<file path="config.mk">
export PLATFORM = ihp-sg13g2
export DESIGN_NAME = ofmap_packer
export DESIGN_NICKNAME = d
export VERILOG_FILES = /design/src/rtl/ofmap_pkg.sv /design/src/rtl/word_fifo.sv /design/src/rtl/ofmap_packer.sv
export SDC_FILE = /design/constraint.sdc
export NUM_CORES = 1
export LEC_CHECK = 0
export CORE_MARGIN = 20
export CORE_UTILIZATION = 40
export DETAILED_ROUTE_END_ITERATION = 7
export DONT_BUFFER_PORTS = 1
export SLEW_MARGIN = 15
export SYNTH_ARGS = -nofsm -noshare
export SYNTH_HDL_FRONTEND = slang
export SYNTH_HIERARCHICAL = 1
export SYNTH_SLANG_ARGS = --single-unit
</file>
<file path="constraint.sdc">
create_clock -name clk -period 2.65 [get_ports clk]
set_clock_uncertainty 0.15 [all_clocks]
set_input_delay 0.795 -clock clk [delete_from_list [all_inputs] [get_ports clk]]
set_output_delay 0.795 -clock clk [all_outputs]
set_load 0.01 [all_outputs]
</file>
<file path="src/rtl/ofmap_pkg.sv">
// Shared definitions for the output-feature-map packer: FSM states,
// lane count and the byte-lane mask helper.
package ofmap_pkg;

  localparam int LANES = 4;

  typedef enum logic [1:0] {
    IDLE  = 2'd0,
    PACK  = 2'd1,
    DRAIN = 2'd2,
    DONE  = 2'd3
  } state_t;

  // Mask with lanes 0..last_lane enabled (last_lane=3 gives a full word).
  function automatic logic [LANES-1:0] lane_mask(input logic [1:0] last_lane);
    logic [LANES:0] ones;
    ones = (5'b00010 << last_lane) - 5'd1;
    return ones[LANES-1:0];
  endfunction

endpackage

</file>
<file path="src/rtl/word_fifo.sv">
// Small synchronous FIFO holding packed words. Head is read straight from
// the storage registers, so a pushed word is visible the cycle after the
// push. A push while full is accepted only if the head pops in that cycle.
module word_fifo #(
  parameter int WIDTH = 52,
  parameter int DEPTH = 2
) (
  input  logic             clk,
  input  logic             rst,
  input  logic             push,
  input  logic [WIDTH-1:0] push_data,
  input  logic             pop,
  output logic [WIDTH-1:0] head,
  output logic             full,
  output logic             empty
);

  localparam int PW = $clog2(DEPTH);

  logic [WIDTH-1:0] mem [DEPTH];
  logic [PW:0]      wr_ptr;
  logic [PW:0]      rd_ptr;
  logic             do_push;
  logic             do_pop;

  // Extra pointer bit distinguishes full from empty when the indices match.
  assign empty   = (wr_ptr == rd_ptr);
  assign full    = (wr_ptr[PW] != rd_ptr[PW]) && (wr_ptr[PW-1:0] == rd_ptr[PW-1:0]);
  assign do_push = push && (!full || pop);
  assign do_pop  = pop && !empty;
  assign head    = mem[rd_ptr[PW-1:0]];

  // Pointer update; reset empties the FIFO.
  always_ff @(posedge clk) begin
    // NOTE: sequential state uses non-blocking assignments so every flop
    // samples pre-edge values regardless of statement order.
    if (rst) begin
      wr_ptr <= '0;
      rd_ptr <= '0;
    end else begin
      if (do_push) wr_ptr <= wr_ptr + (PW+1)'(1);
      if (do_pop)  rd_ptr <= rd_ptr + (PW+1)'(1);
    end
  end

  // Storage write.
  always_ff @(posedge clk) begin
    // NOTE: storage is deliberately not reset; an empty FIFO's contents are
    // never observed because the consumer gates its outputs on !empty.
    if (do_push) mem[wr_ptr[PW-1:0]] <= push_data;
  end

endmodule

</file>
<file path="src/rtl/ofmap_packer.sv">
// Packs a stream of 8-bit quantized pixels into 32-bit words with byte
// masks and word addresses, queued through a small FIFO toward the
// output buffer. One tile per start pulse.
module ofmap_packer
  import ofmap_pkg::*;
#(
  parameter int ADDR_W     = 16,
  parameter int FIFO_DEPTH = 2
) (
  input  logic              clk,
  input  logic              rst,
  input  logic              start,
  input  logic [ADDR_W-1:0] base_addr,
  input  logic [ADDR_W-1:0] num_pixels,
  input  logic              in_valid,
  input  logic [7:0]        in_data,
  output logic              wr_en,
  input  logic              wr_ready,
  output logic [ADDR_W-1:0] wr_addr,
  output logic [31:0]       wr_data,
  output logic [3:0]        wr_mask,
  output logic              busy,
  output logic              done,
  output logic              overflow
);

  localparam int FW = ADDR_W + 36;

  state_t            state;
  logic [ADDR_W-1:0] base_q;
  logic [ADDR_W-1:0] num_q;
  logic [ADDR_W-1:0] pix_cnt;
  logic [ADDR_W-1:0] word_cnt;
  logic [1:0]        lane_cnt;
  logic [23:0]       lane_buf;

  logic              accept;
  logic              last_pix;
  logic              push;
  logic              pop;
  logic              full;
  logic              empty;
  logic [31:0]       push_word;
  logic [FW-1:0]     push_data;
  logic [FW-1:0]     head;

  // Lanes above lane_cnt in lane_buf are always zero, so OR-ing in the
  // current byte yields a word whose unused lanes are already cleared.
  assign accept    = (state == PACK) && in_valid;
  assign last_pix  = accept && (pix_cnt == num_q - ADDR_W'(1));
  assign push      = accept && ((lane_cnt == 2'd3) || last_pix);
  assign push_word = {8'h00, lane_buf} | ({24'h0, in_data} << {lane_cnt, 3'b000});
  assign push_data = {base_q + word_cnt, push_word, lane_mask(lane_cnt)};
  assign pop       = !empty && wr_ready;

  assign busy = (state == PACK) || (state == DRAIN);
  assign done = (state == DONE);

  word_fifo #(
    .WIDTH(FW),
    .DEPTH(FIFO_DEPTH)
  ) u_fifo (
    .clk      (clk),
    .rst      (rst),
    .push     (push),
    .push_data(push_data),
    .pop      (pop),
    .head     (head),
    .full     (full),
    .empty    (empty)
  );

  // Present the FIFO head, forced to zero while the FIFO is empty.
  always_comb begin
    // NOTE: defaults first so every path assigns every output (no latches).
    wr_en   = !empty;
    wr_addr = '0;
    wr_data = '0;
    wr_mask = '0;
    if (!empty) {wr_addr, wr_data, wr_mask} = head;
  end

  // Tile FSM with pixel, lane and word counters.
  always_ff @(posedge clk) begin
    if (rst) begin
      state    <= IDLE;
      base_q   <= '0;
      num_q    <= '0;
      pix_cnt  <= '0;
      word_cnt <= '0;
      lane_cnt <= '0;
      lane_buf <= '0;
    end else begin
      case (state)
        IDLE: begin
          if (start) begin
            base_q   <= base_addr;
            num_q    <= num_pixels;
            pix_cnt  <= '0;
            word_cnt <= '0;
            lane_cnt <= '0;
            lane_buf <= '0;
            state    <= (num_pixels == '0) ? DONE : PACK;
          end
        end
        PACK: begin
          if (accept) begin
            pix_cnt <= pix_cnt + ADDR_W'(1);
            if (push) begin
              lane_cnt <= '0;
              lane_buf <= '0;
              word_cnt <= word_cnt + ADDR_W'(1);
            end else begin
              lane_cnt <= lane_cnt + 2'd1;
              lane_buf <= push_word[23:0];
            end
            if (last_pix) state <= DRAIN;
          end
        end
        DRAIN: begin
          if (empty) state <= DONE;
        end
        default: state <= IDLE;
      endcase
    end
  end

  // Sticky overflow: set when a word is dropped, cleared by an accepted start.
  always_ff @(posedge clk) begin
    if (rst) begin
      overflow <= 1'b0;
    end else if ((state == IDLE) && start) begin
      overflow <= 1'b0;
    end else if (push && full && !pop) begin
      overflow <= 1'b1;
    end
  end

endmodule

</file>
# Word level (Yosys, flattened, before mapping)
# Memory sizes are Yosys's and may differ from the RTL's. A register that Yosys moved wholly into a read port is not among the register bits.
# Cells that the tools add are included.
[word_totals]
ff_bits = 97
ramBits = 104
input_bits = 45
out_inout_bits = 56
word_cells = 86
mem_count = 1
[mem_list]
columns = ["name", "words", "width", "rd", "rd_clocked_by_memory_dff", "wr", "line", "rtl"]
rows = [
  ["u_fifo.mem", 2, 52, 1, 1, 1, "word_fifo.sv:20", "logic [WIDTH-1:0] mem [DEPTH];"],
]
[op_classes]
n_addsub = 8
eq_ne = 13
shift = 2
muxes = 27
bitwise = 1
n_reduce_logical = 24
[ops]
columns = ["operator", "count"]
rows = [
  ["$mux 16", 5],
  ["$mux 24", 3],
  ["$pmux 16 s2", 2],
  ["$pmux 24 s2", 1],
  ["$add 16x1->16 const B", 2],
  ["$mux 32", 1],
  ["$or 24x32->32", 1],
  ["$shl 8x5->32", 1],
  ["$add 16x16->16", 1],
  ["$eq 16x16->1", 1],
  ["$logic_not 16->1", 1],
  ["$mux 2", 8],
  ["$sub 16x1->16 const B", 1],
  ["$logic_and 1x1->1", 10],
  ["$ne 2x2->1 const B", 5],
  ["$reduce_and 4->1", 2],
  ["$add 2x1->2 const B", 3],
  ["$eq 2x2->1 const B", 3],
  ["$pmux 2 s3", 1],
  ["$mux 1", 4],
  ["$mux 4", 1],
  ["$pmux 2 s2", 1],
  ["$shl 2x2->4 const A", 1],
  ["$sub 4x1->4 const B", 1],
  ["other kinds (11)", 15],
]

# Logic depth before layout (Yosys ltp)
# Gate-level depths: netlist of run 1.
[logic_depth]
ltp_word = 8
ltp_mapped = 14
depth_no_buf = 11

# Cells and area by module
# Netlist of run 1, hierarchy kept.
[modules_own_cells]
columns = ["mod", "instances", "cells_each", "area_per_inst_um2", "seq_area_each_um2"]
rows = [
  ["ofmap_packer", 1, 750, 10949.5, 4556.0],
  ["word_fifo", 1, 328, 9177.2, 5339.8],
]

# Worst setup path after synthesis of run 1
# Ideal clock, no wire load.
[synth_timing]
kind = "input -> register"
startpoint = "input in_valid"
endpoint = "memory u_fifo.mem[1][2]"
setup_ps = 122
arrival_time_ps = 2102
required_time_ps = 2378
path_slack_ps = 276
path_stages = 12
n_path_buf = 3
path_cell_list = "nand2_1 nor3_1 nand4_1 nor4_2 o21ai_1 buf_4 inv_1 nand2_1 a21oi_2 buf_8 buf_16 mux2_1"
[synth_between]
elab_chain_len = 7
[synth_rtl]
columns = ["item", "line", "rtl"]
rows = [
  ["start, declared", "ofmap_packer.sv:15", "input logic in_valid,"],
  ["$logic_and 1x1->1 *", "ofmap_packer.sv:49", "assign accept = (state == PACK) && in_valid;"],
  ["$logic_and 1x1->1", "ofmap_packer.sv:50", "assign last_pix = accept && (pix_cnt == num_q - ADDR_W'(1));"],
  ["$logic_or 1x1->1", "ofmap_packer.sv:51", "assign push = accept && ((lane_cnt == 2'd3) || last_pix);"],
  ["$logic_and 1x1->1 *", "ofmap_packer.sv:51", ""],
  ["named net push", "ofmap_packer.sv:39", "logic push;"],
  ["$logic_and 1x1->1 *", "word_fifo.sv:29", "assign do_push = push && (!full || pop);"],
  ["$mux 1 *", "word_fifo.sv:50", "if (do_push) mem[wr_ptr[PW-1:0]] <= push_data;"],
  ["$mux 1 (implied by the code) *", "word_fifo.sv:50", ""],
  ["end, declared", "word_fifo.sv:20", ""],
]
# The timed path passes the listed nets; every way through them passes the cells marked *.

# Final worst setup path of run 1
[layout_timing]
startpoint = "register num_q[0]"
endpoint = "memory u_fifo.mem[1][36]"
[layout_between]
elab_chain_len = 8
[layout_rtl]
columns = ["item", "line", "rtl"]
rows = [
  ["start, declared", "ofmap_packer.sv:31", "logic [ADDR_W-1:0] num_q;"],
  ["start signal, assigned", "ofmap_packer.sv:98", "num_q <= num_pixels;"],
  ["$sub 16x1->16", "ofmap_packer.sv:50", ""],
  ["$eq 16x16->1", "ofmap_packer.sv:50", ""],
  ["$logic_and 1x1->1", "ofmap_packer.sv:50", ""],
  ["$logic_or 1x1->1", "ofmap_packer.sv:51", ""],
  ["$logic_and 1x1->1", "ofmap_packer.sv:51", ""],
  ["named net push", "ofmap_packer.sv:39", ""],
  ["$logic_and 1x1->1", "word_fifo.sv:29", ""],
  ["$mux 1", "word_fifo.sv:50", ""],
  ["$mux 1 (implied by the code)", "word_fifo.sv:50", ""],
]
# The timed path passes the listed nets, and every way through them passes these cells.

==> results of run 1 <==
worst min path at each step:
stage | endpoint | startpoint | slack (ns) | cells past startpoint
6_report | base_q[15]$_SDFFE_PP0P_ | base_q[15]$_SDFFE_PP0P_ | 0.15 | 2
5_1_grt | u_fifo/mem[0][49]$_DFFE_PP_ | u_fifo/mem[0][49]$_DFFE_PP_ | 0.17 | 1
3_3_place_gp | base_q[15]$_SDFFE_PP0P_ | base_q[15]$_SDFFE_PP0P_ | 0.14 | 2
2_1_floorplan | base_q[15]$_SDFFE_PP0P_ | base_q[15]$_SDFFE_PP0P_ | 0.14 | 2
4_1_cts | base_q[15]$_SDFFE_PP0P_ | base_q[15]$_SDFFE_PP0P_ | 0.16 | 2
3_5_place_dp | base_q[15]$_SDFFE_PP0P_ | base_q[15]$_SDFFE_PP0P_ | 0.15 | 2
layout make-up:
| type | instances | area [sq um] |
|---|---|---|
| fill | 2850 | 26500 |
| multi-input combinational | 769 | 8900 |
| timing repair buffer | 85 | 729.4 |
| inverter | 18 | 99.79 |
| sequential | 202 | 9896 |
| clock buffer | 34 | 1433 |
| tie | 204 | 1481 |
state kept, by name (all words and copies together), names as in the netlist, 16 cells and up, named ones only:
signal      flops
u_fifo/mem    104
lane_buf       24
base_q         16
num_q          16
pix_cnt        16
word_cnt       16
power breakdown:
| part | total, W | switching (W) | internal (W) |
|---|---|---|---|
| logic | 0.000230 | 0.000149 | 0.0000812 |
| registers | 0.00420 | 0.0000268 | 0.00418 |
| clock network | 0.00260 | 0.000883 | 0.00172 |
Yosys cell counts:
cell type	n
o21ai_1	60
nor2b_1	67
inv_1	18
or4_1	2
a21oi_2	2
and3_1	7
nor4_1	9
and2_1	31
tiehi	2
nor3_1	16
nor2_1	73
buf_2	5
dfrbpq_1	202
buf_16	11
buf_4	6
or3_2	1
buf_8	8
buf_1	57
mux2_1	161
a221oi_1	2
nand2_1	87
nor4_2	3
nor3_2	5
mux2_2	1
nand2b_1	19
xor2_1	22
a21o_1	39
or3_1	6
nand4_1	13
nand3_1	12
xnor2_1	38
or2_2	1
or2_1	13
a21oi_1	58
and4_1	1
a22oi_1	11
nand3b_1	9
per-stage QoR:
step	util (%)	cells	setup slack [ns]	power [W]
after floorplan	-	1280	0.2763	0.004423
after global placement	43.00	1278	0.1221	0.004460
after detailed placement	43.00	1278	0.07854	0.004465
after CTS	45.92	1312	0.1235	0.007077
after global routing	45.96	1312	0.03742	0.007229
final	45.96	1312	0.2608	0.007036
critical path, stage by stage (launching register included):
cell      delay [ns]
dfrbpq_1        0.21
nor4_2          0.17
nand4_1         0.12
buf_1           0.14
xnor2_1         0.11
nor3_1          0.11
nand4_1         0.19
nor4_2          0.14
o21ai_1         0.13
inv_2           0.09
nand2_1         0.12
a21oi_2         0.12
buf_8           0.11
buf_1           0.15
mux2_1          0.19
layer usage:
| layer | part of all wire (%) | vias to the layer above | global-route usage [%] |
|---|---|---|---|
| Metal5 | 0 | - | 0 |
| Metal4 | 1.3 | 0 | 0.1245 |
| Metal3 | 47 | 64 | 11.08 |
| Metal2 | 51 | 3303 | 14.64 |
| Metal1 | - | 4082 | - |
placed cells by master, fill, tap and decap left out, types with 17 or more instances in the layout:
| master | instances |
|---|---|
| tiehi | 204 |
| dfrbpq_1 | 202 |
| mux2_1 | 161 |
| nand2_1 | 87 |
| nor2_1 | 72 |
| nor2b_1 | 67 |
| buf_1 | 65 |
| o21ai_1 | 60 |
| a21oi_1 | 58 |
| a21o_1 | 39 |
| xnor2_1 | 38 |
| and2_1 | 31 |
| buf_16 | 29 |
| xor2_1 | 22 |
| nand2b_1 | 19 |
| inv_1 | 17 |
cells by family after synthesis:
logic type,synth area share [%]
XOR/XNOR,4.327
multiplexers,14.61
AO/OA/AOI/OAI,8.661
other,0.07212
AND/OR/NAND/NOR,16.54
buffers and inverters,6.617
flip-flops,49.17
what timing repair did:
item / in CTS / in global routing
endpoints found under the setup margin: 0 / 80
gates resized for setup: 0 / 5
setup buffers: 0 / 0
==> out/metrics.cfg, run 1 <==
[worst_setup_path]
critPathCapture = u_fifo/mem[1][36]$_DFFE_PP_
path_max_fanout = 8
crit_start = num_q[0]$_SDFFE_PP0P_
end_kind = register
cp-start-kind = register
r2r_end = u_fifo/mem[1][36]$_DFFE_PP_
worstReg2RegStart = num_q[0]$_SDFFE_PP0P_
crit_type = register to register
crit_required_ns = 2.68
worstPathArrival_ns = 2.41
reg2regPathDepth = 14
reg2reg_slack_ns = 0.26

[global_routing]
grt_max_degree = 52
grt_pass1_vias = 7980
gr-total-overflow = 0
grt_usage_pct = 6.373
grt_first_pass_wirelength_mm = 52.59
grt_antenna_before_repair = 0

[drt]
metal2_length_mm = 17.34
dr.pass1.iters = 4
vias = 7449
wl_per_cell_microns = 25.73
drt_iter0_markers = 276
wl_metal4_microns = 438
route.detailed.drc = 0
ant_nets = 0
drt-total-wl_mm = 33.76
viasPerCell = 5.678
wl_metal3_mm = 15.99

[placement]
io_buffer_count = 0
place_congestion = 0.5145
placed_area_sq_um = 21090
place_hpwl_mm = 26.48

[synthesis]
synth_area_leaders = dfrbpq_1, mux2_1, nand2_1, nor2b_1, xnor2_1
syn_avg_cell_area_sq_um = 18.67
synth_seq_cells = 202
yosys.area.top_type = dfrbpq_1
synth_cells = 1078
synth_top_area_share_pct = 49.17
synthDistinctLibCells = 37
synth_warnings = 4
syn-cell-area_sq_um = 20130
ys_seq_area_share_pct = 49.17

[clock_tree]
clk_pin_slew_ns = 0.03
cts_root_buf = buf_8
h-tree-depth = 2
worstSkewPairLatency_ns = 0.30
cts_inserted_buffers = 31
cts.sinks = 202
cts.hold.buffers_added = 0
clk_path_buf_depth = 3
cts_tree = built

[floorplan]
start_util_pct = 41.04
io_pins = 101
core_area_sq_um = 49040
tap_cells = 0
die_area_sq_um = 69860
die_y_microns = 264.3
core.rowCount = 58
die_w_microns = 264.3

[sta]
tns_ns = 0
fmax_ghz = 0.4186
rsz0062_at_grt = no
finalHoldViolCount = 0
whs_ns = 0.1525
fin_crit_sh_pct = 90.16
slew_violations = 0
setup_viol = 0
worstMarginPinSlew_ns = 0.4250
slew_headroom_pct = 83.05
drv_fanout = 0
fin_crit_ns = 2.389

[pwr]
ir_worst_vdd_mv = 5.183
p_leak_nw = 1771
power.density_nw_per_um2 = 312.2

[cells_and_area]
drive_gt1_share_pct = 5.335
stdcell_area_sq_um = 22540
antenna_cells = 0
syn_to_final_growth_pct = 11.98
fin_nets = 1356

[status]
status = complete, no violations

[job]
maxCapViolations = 0

[min_path]
min_path_type = register to register

Power figures use the tool's default switching activity.
==> run 2: changes to the inputs <==
Settings changed: SETUP_SLACK_MARGIN set to 0.4.
==> run 2 against run 1 <==
Global-route usage rose by 0.13 points. Fmax rose by 3.1%. Clock-buffer cell count did not move. Combinational power rose by 11%. Final area rose by 7.4%. First-iteration DRC count fell by 23%. Via count rose by 1.1%. Sequential share of layout area fell by 3.0 points. Register-to-register slack improved by 0.07 ns. Critical path type unchanged. Largest cell class unchanged.
==> out/metrics.cfg, run 2 (synthesis gave the netlist of run 1 again) <==
[sta]
slew_headroom_pct = 85.43
fin_crit_ns = 2.316
fin_crit_sh_pct = 87.41
setup_viol = 0
slew_violations = 0
rsz0062_at_grt = yes
drv_fanout = 0
worstMarginPinSlew_ns = 0.3654
finalHoldViolCount = 0
tns_ns = 0
fmax_ghz = 0.4317
whs_ns = 0.1562

[clock_tree]
clk_pin_slew_ns = 0.03
clk_path_buf_depth = 3
cts_inserted_buffers = 31
worstSkewPairLatency_ns = 0.30
h-tree-depth = 2
cts_tree = built
cts_root_buf = buf_8
cts.sinks = 202

[worst_setup_path]
end_kind = register
crit_type = register to register
path_max_fanout = 4
cp-start-kind = register
worstPathArrival_ns = 2.34
crit_required_ns = 2.67

[pwr]
fin_total_pwr_w = 0.007091
ir_worst_vdd_mv = 7.426
power.density_nw_per_um2 = 293.0
p_leak_nw = 1710

[floorplan]
die_w_microns = 264.3
tap_cells = 0
core_area_sq_um = 49040
die_y_microns = 264.3
core.rowCount = 58
die_area_sq_um = 69860
io_pins = 101
start_util_pct = 41.04

[drt]
route.detailed.drc = 0
viasPerCell = 5.516
drt_iter0_markers = 213
wl_metal4_microns = 291
wl_metal3_mm = 16.40
dr.pass1.iters = 4
wl_per_cell_microns = 25.79
ant_nets = 0
vias = 7530
metal2_length_mm = 18.49
drt-total-wl_mm = 35.20

[cells_and_area]
final_common_cell = tiehi
fin_nets = 1409
syn_to_final_growth_pct = 20.23
antenna_cells = 0
instances_no_fill = 1365
fin_util_pct = 49.35
largest_reg_flops = 104
layout_common_cells = tiehi, dfrbpq_1, mux2_1
drive_gt1_share_pct = 12.67
fill_cells = 2743

[placement]
place_hpwl_mm = 26.24
dpl.cell_count = 1273
io_buffer_count = 0
place_congestion = 0.5181

[global_routing]
grt_max_degree = 52
grt_usage_pct = 6.504
gr-total-overflow = 0
grt_pass1_vias = 7937
grt_first_pass_wirelength_mm = 53.63
grt_antenna_before_repair = 0

[status]
status = complete, no violations

[min_path]
min_path_type = register to register

[job]
maxCapViolations = 0

-- run 2: cell count changes in the layout (fill, tap and decap cells not counted), moves of 7 or more --
cell / change
buf_1: +9
buf_16: +19
buf_2: +7
buf_8: +20
dfrbpq_1: -7
dfrbpq_2: +7
nor2_1: -13
nor2_2: +13
nor2b_1: -29
nor2b_2: +29
-- run 2: final timing paths --
check | start | slack (ns) | cells past startpoint | to
worst max-delay path | num_q[1]$_SDFFE_PP0P_ | 0.33 | 18 | u_fifo/wr_ptr[0]$_SDFFE_PP0P_
worst min-delay path | num_q[15]$_SDFFE_PP0P_ | 0.16 | 2 | num_q[15]$_SDFFE_PP0P_
worst min register to register | num_q[15]$_SDFFE_PP0P_ | 0.16 | 2 | num_q[15]$_SDFFE_PP0P_
worst max register to register | num_q[1]$_SDFFE_PP0P_ | 0.33 | 18 | u_fifo/wr_ptr[0]$_SDFFE_PP0P_
-- run 2: layer usage --
| layer | GRT usage [%] | part of all wire (%) | up-vias |
|---|---|---|---|
| Metal1 | - | - | 4197 |
| Metal2 | 15.14 | 53 | 3263 |
| Metal3 | 11.25 | 47 | 68 |
| Metal4 | 0 | 0.83 | 2 |
| Metal5 | 0 | 0.068 | - |
-- run 2: layout make-up --
cell class	instances	area, sq um	share of cell area (%)
multi-input cells	769	9110	37.65
flip-flops and latches	202	9908	40.95
tie cells	204	1481	6.118
repair buffers	138	2163	8.938
clock buffers	34	1433	5.923
inverters	18	103.4	0.4274
-- run 2: repair_timing --
| action | in CTS | in global routing |
|---|---|---|
| setup endpoints to repair | 195 | 187 |
| resized for setup | 47 | 101 |
| hold buffers | 0 | 0 |
| setup buffers | 35 | 23 |
| pin swaps | 9 | 19 |
-- run 2: through the flow --
stage | cell area [sq um] | setup WS, ns
final | 24200 | 0.3336
after global routing | 24200 | 0.1742
after CTS | 23300 | 0.3659
after detailed placement | 21230 | 0.1072
after global placement | 21230 | 0.1228
after floorplan | 21610 | 0.3541
-- run 2: report_power, final --
part | internal, W | switching (W)
clock network | 0.00172 | 0.000912
logic | 0.0000990 | 0.000155
registers | 0.00418 | 0.0000272
total | 0.00599 | 0.00109
-- run 2: critical path, stage by stage, from the launching register on --
cell      delay (ns)
dfrbpq_2        0.18
nor4_2          0.16
nand4_1         0.12
buf_2           0.13
nor4_2          0.14
mux2_2          0.22
a22oi_1         0.11
nor4_2          0.07
buf_2           0.09
o21ai_1         0.17
inv_4           0.07
nand2b_1        0.07
buf_1           0.08
buf_2           0.08
buf_1           0.08
buf_1           0.07
buf_1           0.06
or3_1           0.07
nand4_1         0.08
==> run 3: changes to the inputs <==
Settings changed: CORE_UTILIZATION 40 to 32.
==> run 3 against run 2 <==
Wire length rose by 3.0%. Die area increased by 21%. Total power is 0.14% higher. Critical path type unchanged. Clock power barely moved. Fmax up 3.3%. Sequential cell count unchanged. Utilization decreased by 11 points. Hold slack improved by 0.00054 ns. Clock-buffer cell count stayed put.
==> out/metrics.cfg, run 3 (synthesis gave the netlist of run 1 again) <==
[sta]
fin_crit_sh_pct = 84.58
rsz0062_at_grt = yes
drv_fanout = 0
fmax_ghz = 0.4461
setup_viol = 0
fin_crit_ns = 2.241
worstMarginPinSlew_ns = 0.3845
slew_headroom_pct = 84.66
whs_ns = 0.1567
tns_ns = 0
finalHoldViolCount = 0
slew_violations = 0
setup_ws_ns = 0.4086

[min_path]
min_path_type = register to register

[worst_setup_path]
crit_required_ns = 2.68
crit_type = register to register
end_kind = register
cp-start-kind = register
worstPathArrival_ns = 2.27
path_max_fanout = 8

[clock_tree]
h-tree-depth = 2
cts_inserted_buffers = 31
clk_path_buf_depth = 3
cts.sinks = 202
worstSkewPairLatency_ns = 0.31
cts.hold.buffers_added = 0
cts_tree = built
clk_pin_slew_ns = 0.03
cts_root_buf = buf_8

[global_routing]
grt_first_pass_wirelength_mm = 55.52
grt_usage_pct = 5.531
grt_max_degree = 52
grt_antenna_before_repair = 0
gr-total-overflow = 0
grt_pass1_vias = 8060

[placement]
dp_slack_ns = 0.1406
placed_area_sq_um = 21160
place_hpwl_mm = 27.58
place_congestion = 0.5047
io_buffer_count = 0
dpl.cell_count = 1278

[drt]
vias = 7519
viasPerCell = 5.599
route.detailed.drc = 0
wl_per_cell_microns = 27.01
dr.pass1.iters = 5
ant_nets = 0
drt_iter0_markers = 280
drt-total-wl_mm = 36.27

[floorplan]
die_y_microns = 290.8
io_pins = 101
core.rowCount = 65
start_util_pct = 32.69
tap_cells = 0
die_w_microns = 290.8
die_area_sq_um = 84560
core_area_sq_um = 61560

[cells_and_area]
layout_common_cells = tiehi, dfrbpq_1, mux2_1
drive_gt1_share_pct = 12.36
fin_nets = 1387
final_common_cell = tiehi
stdcell_area_sq_um = 23830
largest_reg_flops = 104
antenna_cells = 0
syn_to_final_growth_pct = 18.38
instances_no_fill = 1343
fill_cells = 3768

[pwr]
power.density_nw_per_um2 = 298.0
p_leak_nw = 2503
ir_worst_vdd_mv = 4.103

[job]
maxCapViolations = 0

[status]
status = complete, no violations

[run 3: layer usage]
metal | wire length, microns | part of all wire (%) | global-route usage [%] | vias to the layer above
Metal1 | - | - | - | 4146
Metal2 | 19720 | 54 | 13.26 | 3315
Metal3 | 16400 | 45 | 9.256 | 56
Metal4 | 143 | 0.39 | 0 | 2
Metal5 | 7 | 0.019 | 0 | -
[run 3: path summary, 6_finish.rpt]
| path | end | slack, ns | start | depth (start not counted) |
|---|---|---|---|---|
| hold reg to reg | base_q[15]$_SDFFE_PP0P_ | 0.16 | base_q[15]$_SDFFE_PP0P_ | 2 |
| setup reg to reg | u_fifo/mem[0][42]$_DFFE_PP_ | 0.41 | num_q[3]$_SDFFE_PP0P_ | 16 |
| setup / recovery | u_fifo/mem[0][42]$_DFFE_PP_ | 0.41 | num_q[3]$_SDFFE_PP0P_ | 16 |
| hold / removal | base_q[15]$_SDFFE_PP0P_ | 0.16 | base_q[15]$_SDFFE_PP0P_ | 2 |
[run 3: per-stage QoR]
stage          utilization [%]  total power [W]
3_5_place_dp             34.36         0.004467
3_3_place_gp             34.36         0.004462
4_1_cts                  37.54         0.007114
5_1_grt                  38.70         0.007290
2_1_floorplan                -         0.004424
6_report                 38.70         0.007101
[run 3: what timing repair did]
action,in CTS,in global routing
resized for setup,57,85
setup buffers,22,9
endpoints found under the setup margin,176,177
pin swaps,8,26
[run 3: power breakdown]
part	internal, W	total [W]	switching, W
sequential	0.00418	0.00421	0.0000266
combinational	0.000103	0.000261	0.000157
clock	0.00172	0.00264	0.000915
total	0.00600	0.00710	0.00110
[run 3: area by class of cell]
cell class / instances / area (sq um) / area share, %
clock buffers: 34 / 1433 / 6.016
inverters: 18 / 103.4 / 0.4341
multi-input cells: 769 / 9094 / 38.17
flip-flops and latches: 202 / 9918 / 41.62
tie cells: 204 / 1481 / 6.214
repair buffers: 116 / 1798 / 7.546
[run 3: critical path, stage by stage, from the launching register on]
cell and delay [ns]:
dfrbpq_2 0.18, nor4_2 0.16, nand4_1 0.13, buf_2 0.12
buf_2 0.08, or4_1 0.16, o21ai_1 0.04, a22oi_1 0.09
nor4_2 0.18, o21ai_1 0.17, inv_4 0.06, nand2b_1 0.09
a21oi_2 0.10, buf_2 0.11, buf_8 0.08, buf_16 0.08
mux2_1 0.15
